===== src/rtl/nibble_serial_adder_pkg.sv =====
// Shared definitions for nibble-serial datapath blocks: FSM state encoding,
// nibble width and index-width helper.
package nibble_serial_adder_pkg;

    localparam int NIBBLE_W = 4;

    typedef enum logic [1:0] {
        IDLE = 2'd0,
        RUN  = 2'd1,
        DONE = 2'd2
    } state_t;

    // Index counter width: clog2 of the nibble count, never narrower than one bit.
    function automatic int idx_width(input int nib);
        return (nib > 1) ? $clog2(nib) : 1;
    endfunction

endpackage


===== src/rtl/nibble_serial_adder_if.sv =====
// Operand/result handshake bundle for the nibble-serial adder.
interface nibble_serial_adder_if #(
    parameter int WIDTH = 16
);
    logic             in_valid;
    logic             in_ready;
    logic [WIDTH-1:0] a;
    logic [WIDTH-1:0] b;
    logic             cin;
    logic             out_valid;
    logic             out_ready;
    logic [WIDTH-1:0] sum;
    logic             cout;
    logic             ovf;

    modport master (
        output in_valid, a, b, cin, out_ready,
        input  in_ready, out_valid, sum, cout, ovf
    );

    modport slave (
        input  in_valid, a, b, cin, out_ready,
        output in_ready, out_valid, sum, cout, ovf
    );
endinterface


===== src/rtl/nibble_serial_adder_add4_slice.sv =====
// Combinational 4-bit ripple-carry adder slice; exposes the carry into bit 3
// so the caller can derive signed overflow.
module add4_slice
    import nibble_serial_adder_pkg::*;
(
    input  logic [NIBBLE_W-1:0] x,
    input  logic [NIBBLE_W-1:0] y,
    input  logic                ci,
    output logic [NIBBLE_W-1:0] s,
    output logic                co,
    output logic                c3
);
    logic [NIBBLE_W:0] c;

    always_comb begin
        c    = '0;
        s    = '0;
        c[0] = ci;
        for (int unsigned i = 0; i < NIBBLE_W; i++) begin
            s[i]   = x[i] ^ y[i] ^ c[i];
            c[i+1] = (x[i] & y[i]) | (c[i] & (x[i] ^ y[i]));
        end
    end

    assign co = c[NIBBLE_W];
    assign c3 = c[NIBBLE_W-1];
endmodule


===== src/rtl/nibble_serial_adder.sv =====
// Multi-cycle adder: one 4-bit slice reused NIB times per operation, with the
// inter-nibble carry held in a register and valid/ready on both sides.
module nibble_serial_adder
    import nibble_serial_adder_pkg::*;
#(
    parameter int WIDTH = 16
) (
    input  logic                 clk,
    input  logic                 rst_n,
    nibble_serial_adder_if.slave bus,
    output logic                 busy
);
    localparam int NIB   = WIDTH / NIBBLE_W;
    localparam int IDX_W = idx_width(NIB);
    localparam logic [IDX_W-1:0] LAST_IDX = IDX_W'(NIB - 1);

    state_t state_q, state_d;

    logic [IDX_W-1:0]    idx_q;
    logic                carry_q;
    logic [WIDTH-1:0]    a_q;
    logic [WIDTH-1:0]    b_q;
    logic [WIDTH-1:0]    sum_q;
    logic                cout_q;
    logic                ovf_q;

    logic [NIBBLE_W-1:0] x_nib;
    logic [NIBBLE_W-1:0] y_nib;
    logic [NIBBLE_W-1:0] s_nib;
    logic                slice_co;
    logic                slice_c3;
    logic                accept;
    logic                last;

    assign accept = (state_q == IDLE) && bus.in_valid;
    assign last   = (idx_q == LAST_IDX);

    always_comb begin
        x_nib = '0;
        y_nib = '0;
        for (int unsigned n = 0; n < NIB; n++) begin
            if (idx_q == IDX_W'(n)) begin
                x_nib = a_q[n*NIBBLE_W +: NIBBLE_W];
                y_nib = b_q[n*NIBBLE_W +: NIBBLE_W];
            end
        end
    end

    add4_slice u_slice (
        .x  (x_nib),
        .y  (y_nib),
        .ci (carry_q),
        .s  (s_nib),
        .co (slice_co),
        .c3 (slice_c3)
    );

    always_ff @(posedge clk or negedge rst_n) begin
        if (!rst_n) begin
            state_q <= IDLE;
        end else begin
            state_q <= state_d;
        end
    end

    always_comb begin
        state_d = state_q;
        case (state_q)
            IDLE:    if (accept) state_d = RUN;
            RUN:     if (last) state_d = DONE;
            DONE:    if (bus.out_ready) state_d = IDLE;
            default: state_d = IDLE;
        endcase
    end

    always_ff @(posedge clk or negedge rst_n) begin
        if (!rst_n) begin
            idx_q   <= '0;
            carry_q <= 1'b0;
            a_q     <= '0;
            b_q     <= '0;
            sum_q   <= '0;
            cout_q  <= 1'b0;
            ovf_q   <= 1'b0;
        end else begin
            if (accept) begin
                a_q     <= bus.a;
                b_q     <= bus.b;
                carry_q <= bus.cin;
                idx_q   <= '0;
                sum_q   <= '0;
            end else if (state_q == RUN) begin
                for (int unsigned n = 0; n < NIB; n++) begin
                    if (idx_q == IDX_W'(n)) begin
                        sum_q[n*NIBBLE_W +: NIBBLE_W] <= s_nib;
                    end
                end
                carry_q <= slice_co;
                // Wrap explicitly so non-power-of-two nibble counts never run past the end.
                idx_q   <= last ? '0 : idx_q + 1'b1;
                if (last) begin
                    cout_q <= slice_co;
                    ovf_q  <= slice_c3 ^ slice_co;
                end
            end
        end
    end

    assign bus.in_ready  = (state_q == IDLE);
    assign bus.out_valid = (state_q == DONE);
    assign busy          = (state_q == RUN);
    assign bus.sum       = sum_q;
    assign bus.cout      = cout_q;
    assign bus.ovf       = ovf_q;
endmodule


===== src/flat_wrapper.sv =====
// flat-port wrapper written by rule: the top's interface ports become plain ports
module nibble_serial_adder_flat import nibble_serial_adder_pkg::*;
#(
    parameter int WIDTH = 16
)
  (clk, rst_n, busy, bus_in_valid, bus_a, bus_b, bus_cin, bus_out_ready, bus_in_ready, bus_out_valid, bus_sum, bus_cout, bus_ovf);
  nibble_serial_adder_if #(.WIDTH(WIDTH)) bus_i ();
  input  logic clk;
  input  logic rst_n;
  output logic busy;
  input wire logic [$bits(bus_i.in_valid)-1:0] bus_in_valid;
  input wire logic [$bits(bus_i.a)-1:0] bus_a;
  input wire logic [$bits(bus_i.b)-1:0] bus_b;
  input wire logic [$bits(bus_i.cin)-1:0] bus_cin;
  input wire logic [$bits(bus_i.out_ready)-1:0] bus_out_ready;
  output wire logic [$bits(bus_i.in_ready)-1:0] bus_in_ready;
  output wire logic [$bits(bus_i.out_valid)-1:0] bus_out_valid;
  output wire logic [$bits(bus_i.sum)-1:0] bus_sum;
  output wire logic [$bits(bus_i.cout)-1:0] bus_cout;
  output wire logic [$bits(bus_i.ovf)-1:0] bus_ovf;
  assign bus_i.in_valid = bus_in_valid;
  assign bus_i.a = bus_a;
  assign bus_i.b = bus_b;
  assign bus_i.cin = bus_cin;
  assign bus_i.out_ready = bus_out_ready;
  assign bus_in_ready = bus_i.in_ready;
  assign bus_out_valid = bus_i.out_valid;
  assign bus_sum = bus_i.sum;
  assign bus_cout = bus_i.cout;
  assign bus_ovf = bus_i.ovf;
  nibble_serial_adder #(.WIDTH(WIDTH)) u_core (.clk(clk), .rst_n(rst_n), .bus(bus_i), .busy(busy));
endmodule

===== config.mk =====
export PLATFORM = asap7
export DESIGN_NAME = nibble_serial_adder_flat
export DESIGN_NICKNAME = d
export VERILOG_FILES = /design/src/rtl/nibble_serial_adder_pkg.sv /design/src/rtl/nibble_serial_adder_if.sv /design/src/rtl/nibble_serial_adder_add4_slice.sv /design/src/rtl/nibble_serial_adder.sv /design/src/flat_wrapper.sv
export SDC_FILE = /design/constraint.sdc
export NUM_CORES = 1
export LEC_CHECK = 0
export BUFFER_PORTS_ARGS = -buffer_cell BUFx2_ASAP7_75t_R
export CAP_MARGIN = 0
export CELL_PAD_IN_SITES_DETAIL_PLACEMENT = 0
export CELL_PAD_IN_SITES_GLOBAL_PLACEMENT = 2
export CORE_MARGIN = 1.2
export CORE_UTILIZATION = 38
export CORNER = WC
export CTS_CLUSTER_SIZE = 40
export DETAILED_ROUTE_END_ITERATION = 12
export GPL_TIMING_DRIVEN = 0
export PLACE_DENSITY_LB_ADDON = 0.1
export SYNTH_ARGS = -nofsm -noshare
export SYNTH_HDL_FRONTEND = slang
export SYNTH_HIERARCHICAL = 1
export SYNTH_MINIMUM_KEEP_SIZE = 0
export SYNTH_SLANG_ARGS = --single-unit

===== constraint.sdc =====
# times in ps, capacitances in fF
create_clock -name clk -period 920 [get_ports clk]
set_input_delay 138 -clock clk [delete_from_list [all_inputs] [get_ports clk]]
set_output_delay 138 -clock clk [all_outputs]
set_load 2 [all_outputs]

==> results.py, run 1 <==
metrics = {
    "critical_path": {
        "worst_path_dominant_cell_family": "adder cells",
        "cp-startpoint": "u_core/idx_q[1]",
        "crit_slowest_cell": "DFFASRHQNx1",
        "crit_chain": "BUFx6f > BUFx3 > NOR2x1 > AO21x1 > AO21x1 > FAx1 > INVx3 > FAx1 > INVx3 > FAx1 > INVx3 > FAx1 > INVx3 > OR4x1 > OA211x2 > BUFx6f",
        "cp_num_cells": 16,
        "r2r_start": "u_core/idx_q[1]",
        "crit_arrival_ps": 861,
        "slowest_delay_ps": 106,
        "path_buf_inv": 7,
        "crit_required_ps": 1011,
        "start_kind": "flip-flop",
        "critPathMaxFanout": 10,
        "worstReg2RegEnd": "u_core/bus.sum[15]",
        "r2r_slack_ps": 150,
        "worst_setup_path_end_kind": "flip-flop",
        "reg2reg_depth": 16,
        "crit_type": "reg -> reg",
    },
    "power": {
        "comb_power_share_pct": 62.8,
        "clockPowerShare_pct": 8.6,
        "leakage_nw": 527,
        "total_power_uw": 360,
        "ir_drop_mv": 2.24,
        "p_per_area_mw_per_mm2": 6590,
        "switching_share_pct": 41.4,
        "p_int_uw": 210,
        "seq_power_share_pct": 28.6,
        "switchingPower_uw": 149,
    },
    "finish": {
        "nFillCells": 620,
        "layout.nets": 468,
        "fin_area_um2": 54.6,
        "layout-drive-gt1-share_pct": 36.0,
        "final_util_pct": 48.2,
        "area_delta_synth_final_pct": 22.9,
        "diodes": 0,
        "multiInputGateArea_um2": 18.4,
        "ff_latch_area_um2": 20.8,
    },
    "job": {
        "max_cap_viol_count": 0,
    },
    "logic_synthesis": {
        "ys_seq_elements": 55,
        "async_reset_ff_share_pct": 100,
        "synthCells": 308,
        "synth_area_um2": 44.4,
        "yosysTopAreaCellShare_pct": 46.9,
        "synth-main-ff-cell": "DFFASRHQNx1",
        "yosys_warnings": 34,
        "syn-mean-instance-area_um2": 0.144,
        "synth_cell_type_count": 31,
        "synth.area.top_cells": "DFFASRHQNx1 (47%), AO21x1 (11%), NOR2x1 (5.7%)",
        "yosysTopAreaCell": "DFFASRHQNx1",
        "synthTopCellsByCount": "AO21x1 (55), DFFASRHQNx1 (55), INVx1 (38)",
        "yosysSeqAreaShare_pct": 46.9,
    },
    "timing": {
        "setup_ws_ps": 150,
        "rsz0062_at_grt": "no",
        "finalSetupViolCount": 0,
        "worstMarginPinSlew_ps": 109,
        "fmax_mhz": 1300,
        "report.final.slew_viol_count": 0,
        "setup_tns_ps": 0,
        "skew_ps": 6.86,
        "min_period_over_period_pct": 83.7,
        "fin_crit_ps": 770,
        "relSlewSlack_pct": 65.9,
        "hold_viol": 0,
    },
    "grt": {
        "grt-ovfl-total": 0,
        "grt_usage_pct": 6.63,
        "grt_max_degree": 23,
        "grt_pass1_wl_mm": 1.49,
        "grt_pass1_vias": 2960,
    },
    "drt": {
        "wl_m3_um": 461,
        "ant_nets": 0,
        "drt_pass1_iterations": 2,
        "wl_per_cell_um": 1.88,
        "drcViolationCount": 0,
        "vias_per_cell": 6.19,
        "num_vias": 3134,
        "wl_um": 950,
        "wl_m2_um": 386,
        "top_layer": "M5",
        "m4_wirelength_um": 62,
        "drtIter0Drc": 54,
    },
    "place": {
        "gp_congestion": 0.543,
        "preCtsSetupSlack_ps": 149,
        "port_buffers": 56,
        "place_area_um2": 53.7,
        "dp_hpwl_um": 725,
    },
    "die": {
        "die_x_um": 13.2,
        "die_y_um": 13.2,
        "start_util_pct": 39.3,
        "die-area_um2": 175,
        "core-area_um2": 113,
        "rows": 39,
        "pin_count": 58,
    },
    "clock_tree": {
        "insertion_delay_ps": 87,
        "cts_tree": "built",
        "clk_pin_slew_ps": 43,
        "cts_resized": 0,
        "htree_levels": 2,
        "cts.sink_count": 55,
        "cts_buffers": 5,
        "root_buffer": "BUFx4",
        "cts_setup_buffers": 0,
        "clockBufferDepth": 2,
        "postCtsHoldBufs": 0,
    },
    "hold_path": {
        "hold_path.class": "in -> async",
    },
    "status": {
        "status": "finished clean",
    },
}
[state kept, by name, indices dropped and copies added (netlist names)]
name             count
u_core/state_q       2
u_core/bus.sum      16
u_core/bus.ovf       1
u_core/a_q          16
u_core/b_q          16
u_core/idx_q         2
u_core/carry_q       1
u_core/bus.cout      1
[per-layer routing]
layer	global-route usage (%)	vias up
M1	-	1188
M2	14.3	1783
M3	13.4	128
M4	2.35	35
M5	2.26	0
M6	0	0
M7	0	-
[worst reg2reg max path, stage delays in order (launching register included)]
cell	delay (ps)
DFFASRHQNx1	106
BUFx6f	45
BUFx3	51
NOR2x1	30
AO21x1	36
AO21x1	42
FAx1	53
INVx3	20
FAx1	45
INVx3	20
FAx1	46
INVx3	25
FAx1	85
INVx3	29
OR4x1	59
OA211x2	57
BUFx6f	27
[power by group through the flow]
stage / logic, mW / registers [mW] / clock network (mW)
after floorplan: 0.189 / 0.103 / 0
after global placement: 0.225 / 0.105 / 0
after detailed placement: 0.226 / 0.105 / 0
after CTS: 0.227 / 0.103 / 0.0317
after global routing: 0.237 / 0.104 / 0.0332
final: 0.226 / 0.103 / 0.0311
[cells in the final DEF (no fill, tap or decap), types with 7 or more instances in the layout]
master	n
AND2x2	19
AND5x1	12
AO21x1	55
BUFx2	64
BUFx3	7
BUFx6f	10
DFFASRHQNx1	55
INVx1	38
INVx3	8
NAND2x1	9
NOR2x1	29
OA211x2	14
TIEHIx1	55
[kinds of logic after synthesis]
kind of cell	count (synthesis)	share of synthesized area [%]
xor+xnor	1	0.361
fa+ha+maj	4	1.84
buf+inv	74	11.6
compound gates	87	20.5
other cells	1	0.0985
simple gates	86	18.7
flops	55	46.9
[stage by stage]
step	instances	hold WS, ps
after floorplan	362	98.8
after global placement	496	102
after detailed placement	498	102
after CTS	506	47.1
after global routing	506	45.1
final	506	47.2
[how the worst max path moves through the flow]
| stage | slack [ps] | end |
|---|---|---|
| 4_1_cts | 148 | u_core/bus.sum[15] |
| 3_3_place_gp | 150 | u_core/bus.sum[15] |
| 3_5_place_dp | 149 | u_core/bus.sum[15] |
| 2_1_floorplan | 191 | u_core/bus.sum[15] |
| 5_1_grt | 125 | u_core/bus.sum[15] |
| 6_report | 150 | u_core/bus.sum[15] |
[layout make-up]
cell class / instances / share of cell area, %
well taps: 78 / 4.17
plain buffers: 26 / 5.13
tie cells: 55 / 4.41
inverters: 48 / 4.33
multi-input cells: 178 / 33.7
repair buffers: 58 / 8.41
clock buffers: 8 / 1.71
flip-flops and latches: 55 / 38.2
No activity file was read; power rests on OpenSTA's default activity.
==> inputs of run 2 (changes only) <==
- ABC_AREA: default -> 1
- CORE_UTILIZATION: 38 -> 34
- clock period: 920 -> 690 ps (I/O delays scaled with it)
==> results.py, run 2 <==
metrics = {
    "hold_path": {
        "hold_path.class": "in -> async",
    },
    "timing": {
        "relSlewSlack_pct": 56.6,
        "finalSetupViolCount": 4,
        "hold_viol": 0,
        "min_period_over_period_pct": 101,
        "rsz0062_at_grt": "yes",
        "report.final.slew_viol_count": 0,
        "skew_ps": 7.40,
        "setup_tns_ps": -18.8,
        "worstMarginPinSlew_ps": 139,
        "setup_ws_ps": -9.25,
        "fmax_mhz": 1430,
        "fin_crit_ps": 699,
    },
    "finish": {
        "diodes": 0,
        "stdcell_count": 521,
        "layout_commonest_cell": "BUFx2",
        "layout-drive-gt1-share_pct": 32.1,
        "area_delta_synth_final_pct": 26.4,
        "ff_latch_area_um2": 20.8,
        "nFillCells": 721,
        "mostFrequentLayoutCells": "BUFx2 (76), DFFASRHQNx1 (55), TIEHIx1 (55)",
        "multiInputGateArea_um2": 18.8,
        "layout.nets": 479,
    },
    "critical_path": {
        "crit_required_ps": 747,
        "critPathMaxFanout": 6,
        "worst_setup_path_end_kind": "flip-flop",
        "crit_arrival_ps": 756,
        "crit_type": "reg -> reg",
        "r2r_start": "u_core/idx_q[0]",
        "cp-startpoint": "u_core/idx_q[0]",
        "start_kind": "flip-flop",
    },
    "clock_tree": {
        "insertion_delay_ps": 87,
        "htree_levels": 2,
        "cts.sink_count": 55,
        "cts_tree": "built",
        "root_buffer": "BUFx4",
        "clk_pin_slew_ps": 42,
        "clockBufferDepth": 2,
        "cts_buffers": 5,
    },
    "logic_synthesis": {
        "synth-xor-area-share_pct": 0.365,
        "synth_cell_type_count": 26,
        "synthTopCellsByCount": "DFFASRHQNx1 (55), INVx1 (47), NAND2x1 (42)",
        "synth.area.top_cells": "DFFASRHQNx1 (47%), NAND2x1 (8.4%), AO21x1 (6.8%)",
        "yosys_warnings": 34,
        "async_reset_ff_share_pct": 100,
        "ys_seq_elements": 55,
        "synth_comb_area_leader": "simple AND/OR/NAND/NOR gates",
        "synth_area_um2": 43.9,
        "synthSimpleGateAreaFrac_pct": 21.4,
        "synthAdderAreaFrac_pct": 1.86,
        "yosysTopAreaCellShare_pct": 47.5,
        "synth_most_common_cell": "DFFASRHQNx1",
        "synth_compound_area_share_pct": 19.0,
        "yosysTopAreaCell": "DFFASRHQNx1",
        "synth-main-ff-cell": "DFFASRHQNx1",
        "synthCells": 303,
        "yosysSeqAreaShare_pct": 47.5,
        "syn-mean-instance-area_um2": 0.145,
    },
    "drt": {
        "vias_per_cell": 5.52,
        "drt_pass1_iterations": 4,
        "drcViolationCount": 0,
        "ant_nets": 0,
        "wl_um": 928,
        "num_vias": 2875,
        "drtIter0Drc": 37,
        "wl_per_cell_um": 1.78,
    },
    "place": {
        "dp_hpwl_um": 697,
        "dp.cells": 496,
        "preCtsSetupSlack_ps": -56.0,
        "port_buffers": 56,
        "gp_congestion": 0.526,
    },
    "status": {
        "violations": "setup timing",
        "status": "finished with violations",
    },
    "grt": {
        "grt-ovfl-total": 0,
        "grt_pass1_vias": 2808,
        "grt_usage_pct": 6.20,
        "grt_max_degree": 30,
        "grt_pass1_wl_mm": 1.48,
    },
    "die": {
        "rows": 41,
        "start_util_pct": 35.1,
        "die_y_um": 13.8,
        "core-area_um2": 125,
        "die_x_um": 13.8,
        "pin_count": 58,
        "die-area_um2": 189,
    },
    "power": {
        "ir_drop_mv": 4.05,
        "total_power_uw": 514,
        "leakage_nw": 495,
        "p_per_area_mw_per_mm2": 9260,
    },
    "job": {
        "max_cap_viol_count": 0,
    },
}
[run 2: cell types whose count changed in the layout (fill, tap and decap cells not counted), moves of 7 or more]
cell | before | now
AND5x1 | 12 | 0
OAI21x1 | 0 | 15
BUFx2 | 64 | 76
INVx1 | 38 | 46
OA22x2 | 0 | 9
AO21x1 | 55 | 34
OA211x2 | 14 | 0
AOI22x1 | 0 | 7
NAND3x1 | 0 | 9
NAND2x1 | 9 | 40
[run 2: timing repair]
action	CTS	global route
setup endpoints to repair	4	4
hold buffers	0	0
pin swaps	10	6
setup buffers	9	8
endpoints found under the hold margin	0	0
resized for setup	5	1
[run 2: worst max-delay path, stage by stage (launching register included)]
cell and delay, ps:
DFFASRHQNx1 99, BUFx6f 40, INVx5 17, NOR2x2 27
AOI22x1 34, NAND2x2 20, FAx1 48, INVx3 20
FAx1 45, INVx3 20, FAx1 45, INVx3 24
FAx1 95, INVx3 21, INVx2 14, AOI21x1 47
OAI21x1 32, NAND2x1 21
[run 2: layer usage]
metal	part of all wire (%)	routed length (um)	GRT usage, %
M2	41	377	13.8
M3	48	449	12.4
M4	5.6	52	1.71
M5	5.2	48	2.45
M6	0	0	0
M7	0	0	0
[run 2: cell type report]
class                      count  area share [%]
buffer                        12            2.60
clock buffer                   8            1.55
inverter                      60            5.41
multi-input combinational    175            33.9
sequential                    55            37.6
tap                           82            4.31
tie                           55            4.33
timing repair buffer          74            10.3
[run 2: kinds of logic after synthesis]
family                   after synthesis
buffers and inverters                 72
AO/OA/AOI/OAI                         76
AND/OR/NAND/NOR                       94
flip-flops                            55
adder cells (fa/ha/maj)                4
other                                  1
XOR/XNOR                               1
[run 2: path summary, 6_finish.rpt]
path                                           end  slack (ps)  depth (start not counted)
worst min register to register  u_core/bus.sum[15]          82                          1
worst max register to register   u_core/bus.sum[7]          -9                         17
max in group asynchronous            u_core/a_q[3]         555                          2
worst max-delay path             u_core/bus.sum[7]          -9                         17
min in group clk                    u_core/b_q[15]          39                          2
worst min-delay path             u_core/bus.sum[9]          28                          1
[run 2: report_power, final]
part	switching, mW	total, mW	internal (mW)	leakage, nW
logic	0.195	0.333	0.138	357
clock network	0.0224	0.0396	0.0172	14.4
registers	0.0181	0.141	0.123	124
[run 2: stage by stage]
step | cell area [um^2] | hold WS [ps] | util [%]
2_1_floorplan | 46.3 | 75.3 | -
3_3_place_gp | 52.8 | 82.7 | 42.3
3_5_place_dp | 53.1 | 83.1 | 42.5
4_1_cts | 54.9 | 27.3 | 43.9
5_1_grt | 55.5 | 25.4 | 44.4
6_report | 55.5 | 27.8 | 44.4
